File: src/rtl/ps2_device_tx.sv
// PS/2 device-to-host byte transmitter with a byte FIFO; PARITY_ERR_INJ via macro PS2_PARITY_ERR_INJ_EN.
// Latency: frame starts after CLK_HALF released-clock cycles; 22*CLK_HALF cycles per frame.
// Backpressure: in_ready drops when the FIFO holds FIFO_DEPTH bytes; host inhibit aborts and retries.

module fifo #(
   parameter int WIDTH = 8,
   parameter int DEPTH = 8,
   parameter int CW    = $clog2(DEPTH + 1)
) (
   input  logic             clk,
   input  logic             rst,
   input  logic             wr_vld,
   input  logic [WIDTH-1:0] wr_dat,
   output logic             wr_rdy,
   input  logic             rd_en,
   output logic [WIDTH-1:0] rd_dat,
   output logic [CW-1:0]    count
);
   localparam int AW = $clog2(DEPTH);

   logic [WIDTH-1:0] mem [DEPTH];
   logic [AW-1:0]    wr_ptr;
   logic [AW-1:0]    rd_ptr;
   logic             push;
   logic             pop;

   assign wr_rdy = (count < CW'(DEPTH));
   assign push   = wr_vld && wr_rdy;
   assign pop    = rd_en && (count != '0);
   assign rd_dat = mem[rd_ptr];

   always_ff @(posedge clk) begin
      if (push) mem[wr_ptr] <= wr_dat;
   end

   // Power-of-two depth lets the pointers wrap by plain overflow.
   always_ff @(posedge clk) begin
      if (rst) begin
         wr_ptr <= '0;
         rd_ptr <= '0;
         count  <= '0;
      end else begin
         if (push) wr_ptr <= wr_ptr + 1'b1;
         if (pop)  rd_ptr <= rd_ptr + 1'b1;
         count <= count + CW'(push) - CW'(pop);
      end
   end
endmodule

module ps2_device_tx #(
   parameter int CLK_HALF   = 810,
   parameter int FIFO_DEPTH = 8,
   parameter int GAP_CYCLES = 2700
) (
   input  logic                              clk,
   input  logic                              rst,
   input  logic [7:0]                        in_data,
   input  logic                              in_valid,
   output logic                              in_ready,
   input  logic                              ps2_clk_in,
   output logic                              ps2_clk_oe,
   output logic                              ps2_data_oe,
   input  logic                              inj_parity_err,
   output logic                              busy,
   output logic [$clog2(FIFO_DEPTH+1)-1:0]   fifo_count,
   output logic                              done,
   output logic                              abort
);
   localparam int CNT_MAX = (CLK_HALF > GAP_CYCLES) ? CLK_HALF : GAP_CYCLES;
   localparam int CW      = $clog2(CNT_MAX + 1);
   localparam logic [CW-1:0] HALF_LAST = CW'(CLK_HALF - 1);
   localparam logic [CW-1:0] GAP_LAST  = (GAP_CYCLES > 0) ? CW'(GAP_CYCLES - 1) : '0;

   typedef enum logic [2:0] {IDLE, WAIT_BUS, HIGH, LOW, GAP} state_t;

   state_t        state_q, state_d;
   logic [CW-1:0] cnt_q, cnt_d;
   logic [3:0]    bit_q, bit_d;
   logic          done_q, abort_q;
   logic          pop, frame_done, frame_abort, inhibit, frame_start;
   logic [7:0]    head_dat;
   logic          par_inv;
   logic [10:0]   frame;
   logic          tx_bit;

   fifo #(.WIDTH(8), .DEPTH(FIFO_DEPTH)) u_fifo (
      .clk    (clk),
      .rst    (rst),
      .wr_vld (in_valid),
      .wr_dat (in_data),
      .wr_rdy (in_ready),
      .rd_en  (pop),
      .rd_dat (head_dat),
      .count  (fifo_count)
   );

`ifdef PS2_PARITY_ERR_INJ_EN
   logic pend_q, inv_q;

   // The request is latched into the frame at bit 0 so a mid-frame pulse targets the next frame.
   always_ff @(posedge clk) begin
      if (rst) begin
         pend_q <= 1'b0;
         inv_q  <= 1'b0;
      end else begin
         if (frame_start) inv_q <= pend_q;
         if (inj_parity_err)                              pend_q <= 1'b1;
         else if ((frame_done || frame_abort) && inv_q)   pend_q <= 1'b0;
      end
   end
   assign par_inv = inv_q;
`else
   logic inj_unused;
   assign inj_unused = inj_parity_err;
   assign par_inv    = 1'b0;
`endif

   assign frame       = {1'b1, (~^head_dat) ^ par_inv, head_dat, 1'b0};
   assign tx_bit      = frame[bit_q];
   assign inhibit     = (state_q == HIGH) && (cnt_q >= CW'(2)) && !ps2_clk_in && (bit_q <= 4'd9);
   assign frame_start = (state_q == WAIT_BUS) && (state_d == HIGH);

   always_comb begin
      state_d     = state_q;
      cnt_d       = cnt_q;
      bit_d       = bit_q;
      pop         = 1'b0;
      frame_done  = 1'b0;
      frame_abort = 1'b0;
      case (state_q)
         IDLE: begin
            cnt_d = '0;
            if (fifo_count != '0) state_d = WAIT_BUS;
         end
         WAIT_BUS: begin
            if (!ps2_clk_in) begin
               cnt_d = '0;
            end else if (cnt_q == HALF_LAST) begin
               state_d = HIGH;
               cnt_d   = '0;
               bit_d   = 4'd0;
            end else begin
               cnt_d = cnt_q + 1'b1;
            end
         end
         HIGH: begin
            if (inhibit) begin
               frame_abort = 1'b1;
               state_d     = WAIT_BUS;
               cnt_d       = '0;
            end else if (cnt_q == HALF_LAST) begin
               state_d = LOW;
               cnt_d   = '0;
            end else begin
               cnt_d = cnt_q + 1'b1;
            end
         end
         LOW: begin
            if (cnt_q == HALF_LAST) begin
               cnt_d = '0;
               if (bit_q == 4'd10) begin
                  state_d    = GAP;
                  pop        = 1'b1;
                  frame_done = 1'b1;
               end else begin
                  bit_d   = bit_q + 1'b1;
                  state_d = HIGH;
               end
            end else begin
               cnt_d = cnt_q + 1'b1;
            end
         end
         GAP: begin
            if (cnt_q == GAP_LAST) begin
               state_d = IDLE;
               cnt_d   = '0;
            end else begin
               cnt_d = cnt_q + 1'b1;
            end
         end
         default: state_d = IDLE;
      endcase
   end

   always_ff @(posedge clk) begin
      if (rst) begin
         state_q <= IDLE;
         cnt_q   <= '0;
         bit_q   <= 4'd0;
         done_q  <= 1'b0;
         abort_q <= 1'b0;
      end else begin
         state_q <= state_d;
         cnt_q   <= cnt_d;
         bit_q   <= bit_d;
         done_q  <= frame_done;
         abort_q <= frame_abort;
      end
   end

   assign ps2_clk_oe  = (state_q == LOW);
   assign ps2_data_oe = ((state_q == HIGH) || (state_q == LOW)) && !tx_bit;
   assign busy        = (state_q != IDLE);
   assign done        = done_q;
   assign abort       = abort_q;
endmodule

File: config.mk
export PLATFORM = ihp-sg13g2
export DESIGN_NAME = ps2_device_tx
export DESIGN_NICKNAME = d
export VERILOG_FILES = /design/src/rtl/ps2_device_tx.sv
export SDC_FILE = /design/constraint.sdc
export NUM_CORES = 1
export LEC_CHECK = 0
export BUFFER_PORTS_ARGS = -buffer_cell sg13g2_buf_4
export CAP_MARGIN = 15
export CORE_UTILIZATION = 65
export DETAILED_ROUTE_END_ITERATION = 16
export PLACE_DENSITY_LB_ADDON = 0.1
export SLEW_MARGIN = 40
export SYNTH_ARGS = -nofsm -noshare
export SYNTH_HDL_FRONTEND = slang
export SYNTH_HIERARCHICAL = 1
export SYNTH_SLANG_ARGS = --single-unit
File: constraint.sdc
create_clock -name clk -period 2.8 [get_ports clk]
set_clock_uncertainty 0.2 [all_clocks]
set_input_delay 0.42 -clock clk [delete_from_list [all_inputs] [get_ports clk]]
set_output_delay 0.42 -clock clk [all_outputs]
set_load 0.03 [all_outputs]
==> results of run 1 <==
power groups by stage:
| stage | Combinational [W] | Clock [W] | Sequential, W |
|---|---|---|---|
| after CTS | 0.000362 | 0.000814 | 0.00222 |
| after detailed placement | 0.000357 | 0 | 0.00224 |
| after global routing | 0.000398 | 0.000874 | 0.00223 |
| after global placement | 0.000344 | 0 | 0.00223 |
| after floorplan | 0.000293 | 0 | 0.00221 |
| final | 0.000362 | 0.000795 | 0.00222 |
cell usage after synthesis (6+ instances only):
| library cell | n | area share (%) |
|---|---|---|
| sg13g2_a221oi_1 | 8 | 1.3 |
| sg13g2_nand2_1 | 22 | 1.7 |
| sg13g2_dfrbpq_1 | 98 | 52 |
| sg13g2_mux2_1 | 74 | 15 |
| sg13g2_a21oi_1 | 17 | 1.7 |
| sg13g2_and2_1 | 11 | 1.1 |
| sg13g2_xnor2_1 | 17 | 2.7 |
| sg13g2_nand2b_1 | 6 | 0.59 |
| sg13g2_xor2_1 | 9 | 1.4 |
| sg13g2_nor3_1 | 7 | 0.69 |
| sg13g2_nand3b_1 | 6 | 0.83 |
| sg13g2_nor2b_1 | 8 | 0.79 |
| sg13g2_mux4_1 | 17 | 7.0 |
| sg13g2_inv_1 | 11 | 0.65 |
| sg13g2_nand4_1 | 7 | 0.83 |
| sg13g2_buf_1 | 10 | 0.79 |
| sg13g2_nand3_1 | 16 | 1.6 |
| sg13g2_nor2_1 | 29 | 2.3 |
| sg13g2_o21ai_1 | 10 | 0.99 |
state kept, by name, summed over array words and instances (netlist names), named ones only:
name,flops
abort,1
bit_q,4
cnt_q,12
done,1
state_q,3
u_fifo/count,4
u_fifo/mem,64
u_fifo/rd_ptr,3
u_fifo/wr_ptr,3
through the flow:
step | hold slack, ps | std cells | util, % | setup WS (ps) | total power (W)
2_1_floorplan | 93.3 | 523 | - | 442 | 0.00250
3_3_place_gp | 108 | 546 | 73.2 | 410 | 0.00257
3_5_place_dp | 109 | 546 | 73.2 | 341 | 0.00259
4_1_cts | 87.9 | 577 | 76.6 | 99.3 | 0.00339
5_1_grt | 53.0 | 577 | 76.8 | 40.9 | 0.00350
6_report | 98.1 | 577 | 76.8 | 199 | 0.00337
kinds of logic after synthesis:
group                  Yosys count  synth area share (%)
AO/OA/AOI/OAI                   38                  4.33
other                            2                 0.158
AND/OR/NAND/NOR                143                  15.0
buffers and inverters           29                  2.62
XOR/XNOR                        26                  4.10
flip-flops                      98                  52.1
multiplexers                    91                  21.6
layer usage:
layer	up-vias	track usage [%]
Metal5	-	0
Metal4	0	0.155
Metal3	85	12.9
Metal2	1579	22.4
Metal1	1830	-
worst max-delay path by stage:
| stage | endpoint | slack [ps] | cells after the start |
|---|---|---|---|
| floorplan | ps2_data_oe | 440 | 9 |
| global placement | ps2_data_oe | 410 | 9 |
| detailed placement | ps2_data_oe | 340 | 9 |
| CTS | ps2_data_oe | 100 | 9 |
| global route | ps2_data_oe | 40 | 9 |
| finish | ps2_data_oe | 200 | 9 |
repair_timing:
action                     CTS  global route
setup buffers                0             0
gates resized for setup      2             4
setup endpoints to repair    1             1
cloned                       0             0
final cells by class:
type / count / area [um^2] / share of cell area (%)
timing repair buffer: 41 / 472 / 4.42
sequential: 98 / 4800 / 45.0
inverter: 11 / 59.9 / 0.561
tie: 98 / 711 / 6.67
multi-input combinational: 298 / 4150 / 38.9
clock inverter: 14 / 76.2 / 0.715
clock buffer: 17 / 392 / 3.67
critical path, cell delays in order, from the launching register on:
cell	delay (ps)
sg13g2_dfrbpq_1	190
sg13g2_buf_4	160
sg13g2_buf_1	150
sg13g2_mux4_1	260
sg13g2_mux2_1	140
sg13g2_xnor2_1	110
sg13g2_xnor2_1	120
sg13g2_mux2_1	180
sg13g2_a221oi_1	160
sg13g2_buf_4	160
cells in the final DEF (no fill, tap or decap), types with 8 or more instances in the layout:
master           synthesis  layout
sg13g2_tiehi             2      98
sg13g2_dfrbpq_1         98      97
sg13g2_mux2_1           74      74
sg13g2_nor2_1           29      29
sg13g2_inv_1            11      25
sg13g2_buf_4             4      25
sg13g2_nand2_1          22      22
sg13g2_mux4_1           17      17
sg13g2_xnor2_1          17      17
sg13g2_a21oi_1          17      17
sg13g2_buf_1            10      17
sg13g2_nand3_1          16      16
sg13g2_buf_8             1      16
sg13g2_and2_1           11      11
sg13g2_o21ai_1          10      10
sg13g2_xor2_1            9       9
sg13g2_nor2b_1           8       8
sg13g2_a221oi_1          8       8
==> results summary, run 1 <==
The run finished, with violations left. The checks that failed: fanout limit. Adding up every negative setup slack in the final design gives 0 ps.

The count of different cell masters after synthesis is 36. At the worst endpoint, the required time is 2180 ps. The number of standard cells after synthesis is 427. The post-route Metal2 wirelength is 7.69 mm. The maximum fanout count along the critical path came out at 8.

The static leakage is 262 nW. The power density normalized to cell area is 316 nW/um^2. Summed over all nets, wire length on Metal4 after detailed routing comes to 483 um. The deepest level of the CTS H-tree came out at 4. The growth of design area from synthesis to finish is 15.8%. Clock tree synthesis selected as its root buffer the cell sg13g2_buf_4. The total congestion overflow after global routing is 0. Static timing analysis puts the maximum clock frequency at 384 MHz. The signal arrival time at the worst endpoint is 1980 ps.

The fraction of power spent switching nets came out at 16.5%. The longest clock path from root to sink contains 2 buffers. The net switching power came out at 0.000558 W.

The final critical-path share of the clock period came out at 92.9%. The cell count of the worst reg-to-reg path is 9. The category of the worst setup path launch point is a register. The clock latency on the worst-skew pair came out at 340 ps.

The number of fillers in the final layout came out at 579. At the end of routability-driven placement, the weighted congestion stood at 0.470. The maximum number of pins on one net before global-route repair came out at 17.

The critical path is of the reg -> out type. For this run, the post-layout net count is 578. The part of the power in the clock network came out at 23.6%. The floorplan step defined a core boundary enclosing 13900 um^2. The max-capacitance violation count is 0. The number of buffers created by CTS came out at 17.

The via-per-instance ratio is 6.06. The worst register-to-register path ends at u_fifo/count[1]. In this run the most critical hold path is launched from in_data[6]. The clock period minus final worst setup slack came out at 2600 ps. The final setup violation count came out at 0. The max-slew violation total from the final report was 0. Routed signal wires occupy layers up through Metal4. Dividing the detail-routed wire length by the instance count gives 24.5 um.

The internal power summed over all cells is 0.00282 W. The first TritonRoute pass finished after 4 iterations. The via count of the first global-routing pass came out at 3636. The die is 154 um wide. The total non-filler cell area in the finished layout came out at 10700 um^2.

Sequential cells account for 65.7% of the total power. The min-delay analysis places its worst path in the category in -> reg. The transition time at the pin with the least slew margin came out at 537 ps. The end point of the worst hold path is u_fifo/mem[6][6]. The total inserted antenna cells came out at 0. The iteration-0 DRC count of the detailed router came out at 172. The summed instance area of the synthesized netlist came out at 9210 um^2. The minimum setup slack among reg-to-reg paths came out at 790 ps. The register clock-pin slew on the reported worst setup and hold paths is 40 ps.

The post-place instance area is 10200 um^2. Pin placement for this block handled 23 I/O pins. The amount of wire on Metal3 after detailed routing is 5.97 mm.

Setup repair after global routing left no endpoint under its margin. Tap insertion was completed with 0 tapcells. The initial utilization of the core area, before any placement, comes to 66.3%. The count of cells along the worst hold path is 2. The combinational share of power came out at 10.7%.

The CTS sink count is 98. After synthesis the netlist holds a flip-flop and latch count of 98. The global-route wire length before repair is 23.4 mm.

The number of nets with antenna violations after routing came out at 0. For this run, the number of Yosys warnings is 4. The final wirelength came out at 14.1 mm. The startpoint of the worst register-to-register path is cnt_q[0]. From bottom edge to top edge, the die measures 154 um.

The proportion of layout cells with a drive suffix above 1 came out at 9.71%. The mean instance size in the synthesized netlist came out at 21.6 um^2. In this run the tightest slew margin relative to its limit is 78.6%.

The row count came out at 31. For this run, the register share of the synthesized area comes to 52.1%. The clock tree from TritonCTS is built. The critical path capture point type is an output port. The placed wire-length estimate after detailed placement came out at 10.4 mm. The number of hold violations in the final report was 0.

After detailed routing, the number of remaining DRC violations is 0. The initial antenna violation count is 0. For this design, the CTS-stage hold fixing added 0 buffers.

The maximum resistive drop on vdd is 12.9 mV. The overall via count from detail_route came out at 3494. The total track usage came out at 8.58%. The most frequently used flop master after synthesis is sg13g2_dfrbpq_1. Port buffering added 21 buffers.

The area of the die came out at 23700 um^2. The max-fanout violation count was 1.
(Power assumes the default switching activity.)
==> inputs of run 2 (changes only) <==
--- a/config.mk
+++ b/config.mk
@@ -13,5 +13,4 @@
 export SLEW_MARGIN = 40
 export SYNTH_ARGS = -nofsm -noshare
 export SYNTH_HDL_FRONTEND = slang
-export SYNTH_HIERARCHICAL = 1
 export SYNTH_SLANG_ARGS = --single-unit
==> results summary, run 2 <==
The critical path capture point type is an output port (unchanged). The total track usage is 8.73% (was 8.58%). The growth of design area from synthesis to finish is 12.9% (was 15.8%). The iteration-0 DRC count of the detailed router came to 205 (was 172). The category of the worst setup path launch point was a register (unchanged). The count of different cell masters after synthesis is 35 (was 36).

The net switching power came out at 0.000707 W (was 0.000558 W). The worst endpoint required time came out at 2180 ps (about the same). Outcome: finished, violations left (unchanged). The final critical-path share of the clock period came out at 92.3% (was 92.9%). The transition time at the pin with the least slew margin was 345 ps (was 537 ps).

The maximum number of pins on one net before global-route repair was 17 (unchanged). The max-fanout violation count was 1 (unchanged). The fraction of power spent switching nets was 19.4% (was 16.5%). The total congestion overflow after global routing is 0 (unchanged). The initial antenna violation count is 0 (unchanged). The post-cts sizing count is 0 (was 2). The total inserted antenna cells came to 0 (unchanged). The residual DRC count came out at 0 (unchanged). The placeable core area was 14100 um^2 (was 13900 um^2). The setup TNS came out at 0 ps (unchanged). Cell types with the highest counts after synthesis: sg13g2_dfrbpq_1, sg13g2_mux2_1, sg13g2_nor2_1 (unchanged).

The routed length on Metal4 is 275 um (was 483 um). The number of synthesis warnings came out at 1 (was 4). Biggest registers after layout: u_fifo.mem: 64 flops, cnt_q: 12 flops (was u_fifo/mem: 64 flops, cnt_q: 12 flops). The clock period minus final worst setup slack came out at 2580 ps (was 2600 ps). The number of well taps is 0 (unchanged). The portion of the post-synthesis area used by sequential elements is 50.3% (was 52.1%).

The critical path class is reg -> out (unchanged). The combinational share of power is 14.8% (was 10.7%). The most frequently used flop master after synthesis is sg13g2_dfrbpq_1 (unchanged). The clock latency on the worst-skew pair is 340 ps (about the same). The final wirelength is 14.8 mm (was 14.1 mm).

The number of I/O port buffers is 21 (unchanged). The part of the power in the clock network came out at 21.9% (was 23.6%). The number of standard cells after synthesis came to 452 (was 427).

The root cell of the clock tree is sg13g2_buf_4 (unchanged). The routability congestion estimate came out at 0.449 (was 0.470). The clock tree from TritonCTS is built (unchanged). The via count of the first global-routing pass is 3647 (was 3636). The normalized max-slew margin was 86.3% (was 78.6%). The number of buffers created by CTS came to 17 (unchanged). The internal power summed over all cells came out at 0.00293 W (was 0.00282 W). The register clock-pin slew on the reported worst setup and hold paths is 40 ps (about the same). The number of hold violations in the final report is 0 (unchanged). The deepest level of the CTS H-tree came to 4 (unchanged). The post-cts hold buffer count was 0 (unchanged). The maximum clock rate came out at 387 MHz (was 384 MHz). The portion of synthesized cell area occupied by the leading cell type is 50.3% (was 52.1%). The biggest area consumer among synthesized cells is sg13g2_dfrbpq_1 (unchanged). The max-capacitance violation count was 0 (unchanged). The initial cell density of the core came to 67.5% (was 66.3%).

The maximum fanout count along the critical path came to 8 (unchanged). The portion of total power attributed to sequential cells came out at 63.3% (was 65.7%). The final setup violation count is 0 (unchanged). The class of the most critical hold timing path is in -> reg (unchanged). The signal arrival time at the worst endpoint was 1960 ps (was 1980 ps).

The CTS sink count is 98 (unchanged). The number of nets with antenna violations after routing came to 0 (unchanged). The die boundary width was 156 um (was 154 um).

The post-route Metal2 wirelength came out at 8.52 mm (was 7.69 mm). Violated checks: fanout limit (unchanged). The summed instance area of the synthesized netlist is 9540 um^2 (was 9210 um^2). The leading cell type by number of instances after synthesis is sg13g2_dfrbpq_1 (unchanged). The number of top-level pins is 23 (unchanged).

The placed wire-length estimate after detailed placement is 11.0 mm (was 10.4 mm). The row count was 31 (unchanged). The amount of wire on Metal3 after detailed routing is 6.00 mm (was 5.97 mm). The max-slew violation total from the final report came out at 0 (unchanged). The mean instance size in the synthesized netlist was 21.1 um^2 (was 21.6 um^2). The maximum resistive drop on vdd is 3.94 mV (was 12.9 mV). The overall via count from detail_route came out at 3401 (was 3494). The flip-flop and latch count after synthesis is 98 (unchanged). The proportion of layout cells with a drive suffix above 1 is 8.08% (was 9.71%). The post-CTS setup repair buffer count came out at 0 (unchanged). The number of flip-flops under the largest register name came to 64 (unchanged).

The wire length per cell came out at 25.4 um (was 24.5 um). The height of the die was 156 um (was 154 um). The power density normalized to cell area is 337 nW/um^2 (was 316 nW/um^2). The static leakage came to 277 nW (was 262 nW). The final critical-path setup slack was 216 ps (was 199 ps).

The register with the most flip-flops is u_fifo.mem (was u_fifo/mem). Leading cell types in the layout, fill and taps excluded: sg13g2_dfrbpq_1, sg13g2_tiehi, sg13g2_mux2_1 (was sg13g2_tiehi, sg13g2_dfrbpq_1, sg13g2_mux2_1). Dominant cells by area after synthesis: sg13g2_dfrbpq_1, sg13g2_mux2_1, sg13g2_mux4_1, sg13g2_xor2_1, sg13g2_nor2_1 (was sg13g2_dfrbpq_1, sg13g2_mux2_1, sg13g2_mux4_1, sg13g2_xnor2_1, sg13g2_nor2_1).

The area of the die is 24400 um^2 (was 23700 um^2). The highest routing layer actually used is Metal4 (unchanged). The buffer depth of the longest clock path came out at 2 (unchanged).

RSZ-0062 raised after global routing: false (unchanged). The length of the first detailed-routing pass in iterations is 4 (unchanged). The global-route wire length before repair came out at 24.0 mm (was 23.4 mm). The via-per-instance ratio came to 5.84 (was 6.06). The worst slack at placement was 588 ps (was 341 ps). The net count of the finished layout came out at 583 (was 578).
-- run 2: changes by cell type in the layout (fill, tap and decap cells not counted), moves of 3 or more --
cell             previous run  this run
sg13g2_a21o_1               3         8
sg13g2_mux4_1              17        20
sg13g2_xnor2_1             17        14
sg13g2_nor2b_1              8         3
sg13g2_nor3_2               3         0
sg13g2_a21oi_1             17        10
sg13g2_nand3b_1             6         1
sg13g2_xor2_1               9        25
sg13g2_a221oi_1             8         4
sg13g2_nor2_1              29        36
sg13g2_buf_1               17        22
sg13g2_buf_4               25        22
-- run 2: cell type report --
type / count / area [um^2]
fill: 553 / 3350
sequential: 98 / 4800
clock buffer: 17 / 392
clock inverter: 14 / 76.2
tie: 98 / 711
timing repair buffer: 45 / 483
multi-input combinational: 297 / 4230
inverter: 13 / 70.8
-- run 2: final timing paths --
| kind | startpoint | end | slack, ps | cells after the start |
|---|---|---|---|---|
| worst min register to register | u_fifo.mem[2][0] | u_fifo.mem[2][0] | 120 | 1 |
| worst max register to register | cnt_q[6] | bit_q[2] | 1080 | 6 |
| worst max-delay path | register | ps2_data_oe | 220 | 8 |
| worst min-delay path | rst | state_q[2] | 30 | 2 |
-- run 2: kinds of logic after synthesis --
logic type | synth area share [%]
DFF | 50.3
buffers and inverters | 5.19
other | 0.0761
and+or+nand+nor | 12.0
xor gates and xnor gates | 5.94
muxes | 22.3
AOI/OAI and AO/OA | 4.20
-- run 2: worst max-delay path: stages, from the launching register on --
cell and delay [ps]:
sg13g2_dfrbpq_1 180, sg13g2_buf_2 190, sg13g2_buf_1 200, sg13g2_mux4_1 260, sg13g2_mux2_1 150, sg13g2_a221oi_1 180, sg13g2_nor2_1 60, sg13g2_a221oi_1 220
sg13g2_buf_4 180
-- run 2: metrics by stage --
stage                     instances  power (W)  hold WS [ps]  cell area [um^2]  utilization, %
after floorplan                 549    0.00270          98.6             10200               -
after global placement          551    0.00281           108             10300            72.9
after detailed placement        551    0.00285           111             10300            72.9
after CTS                       582    0.00364          14.8             10800            76.3
after global routing            582    0.00377          6.85             10800            76.3
final                           582    0.00363          27.6             10800            76.3
-- run 2: routing by layer --
layer / up-vias / GRT usage (%)
Metal5: - / 0
Metal4: 0 / 0.0936
Metal3: 53 / 13.0
Metal2: 1521 / 22.9
Metal1: 1827 / -
-- run 2: power by group through the flow --
| stage | clock (W) | sequential [W] | combinational, W |
|---|---|---|---|
| 3_5_place_dp | 0 | 0.00232 | 0.000528 |
| 3_3_place_gp | 0 | 0.00231 | 0.000505 |
| 2_1_floorplan | 0 | 0.00228 | 0.000421 |
| 5_1_grt | 0.000863 | 0.00231 | 0.000591 |
| 4_1_cts | 0.000808 | 0.00230 | 0.000533 |
| 6_report | 0.000797 | 0.00230 | 0.000537 |
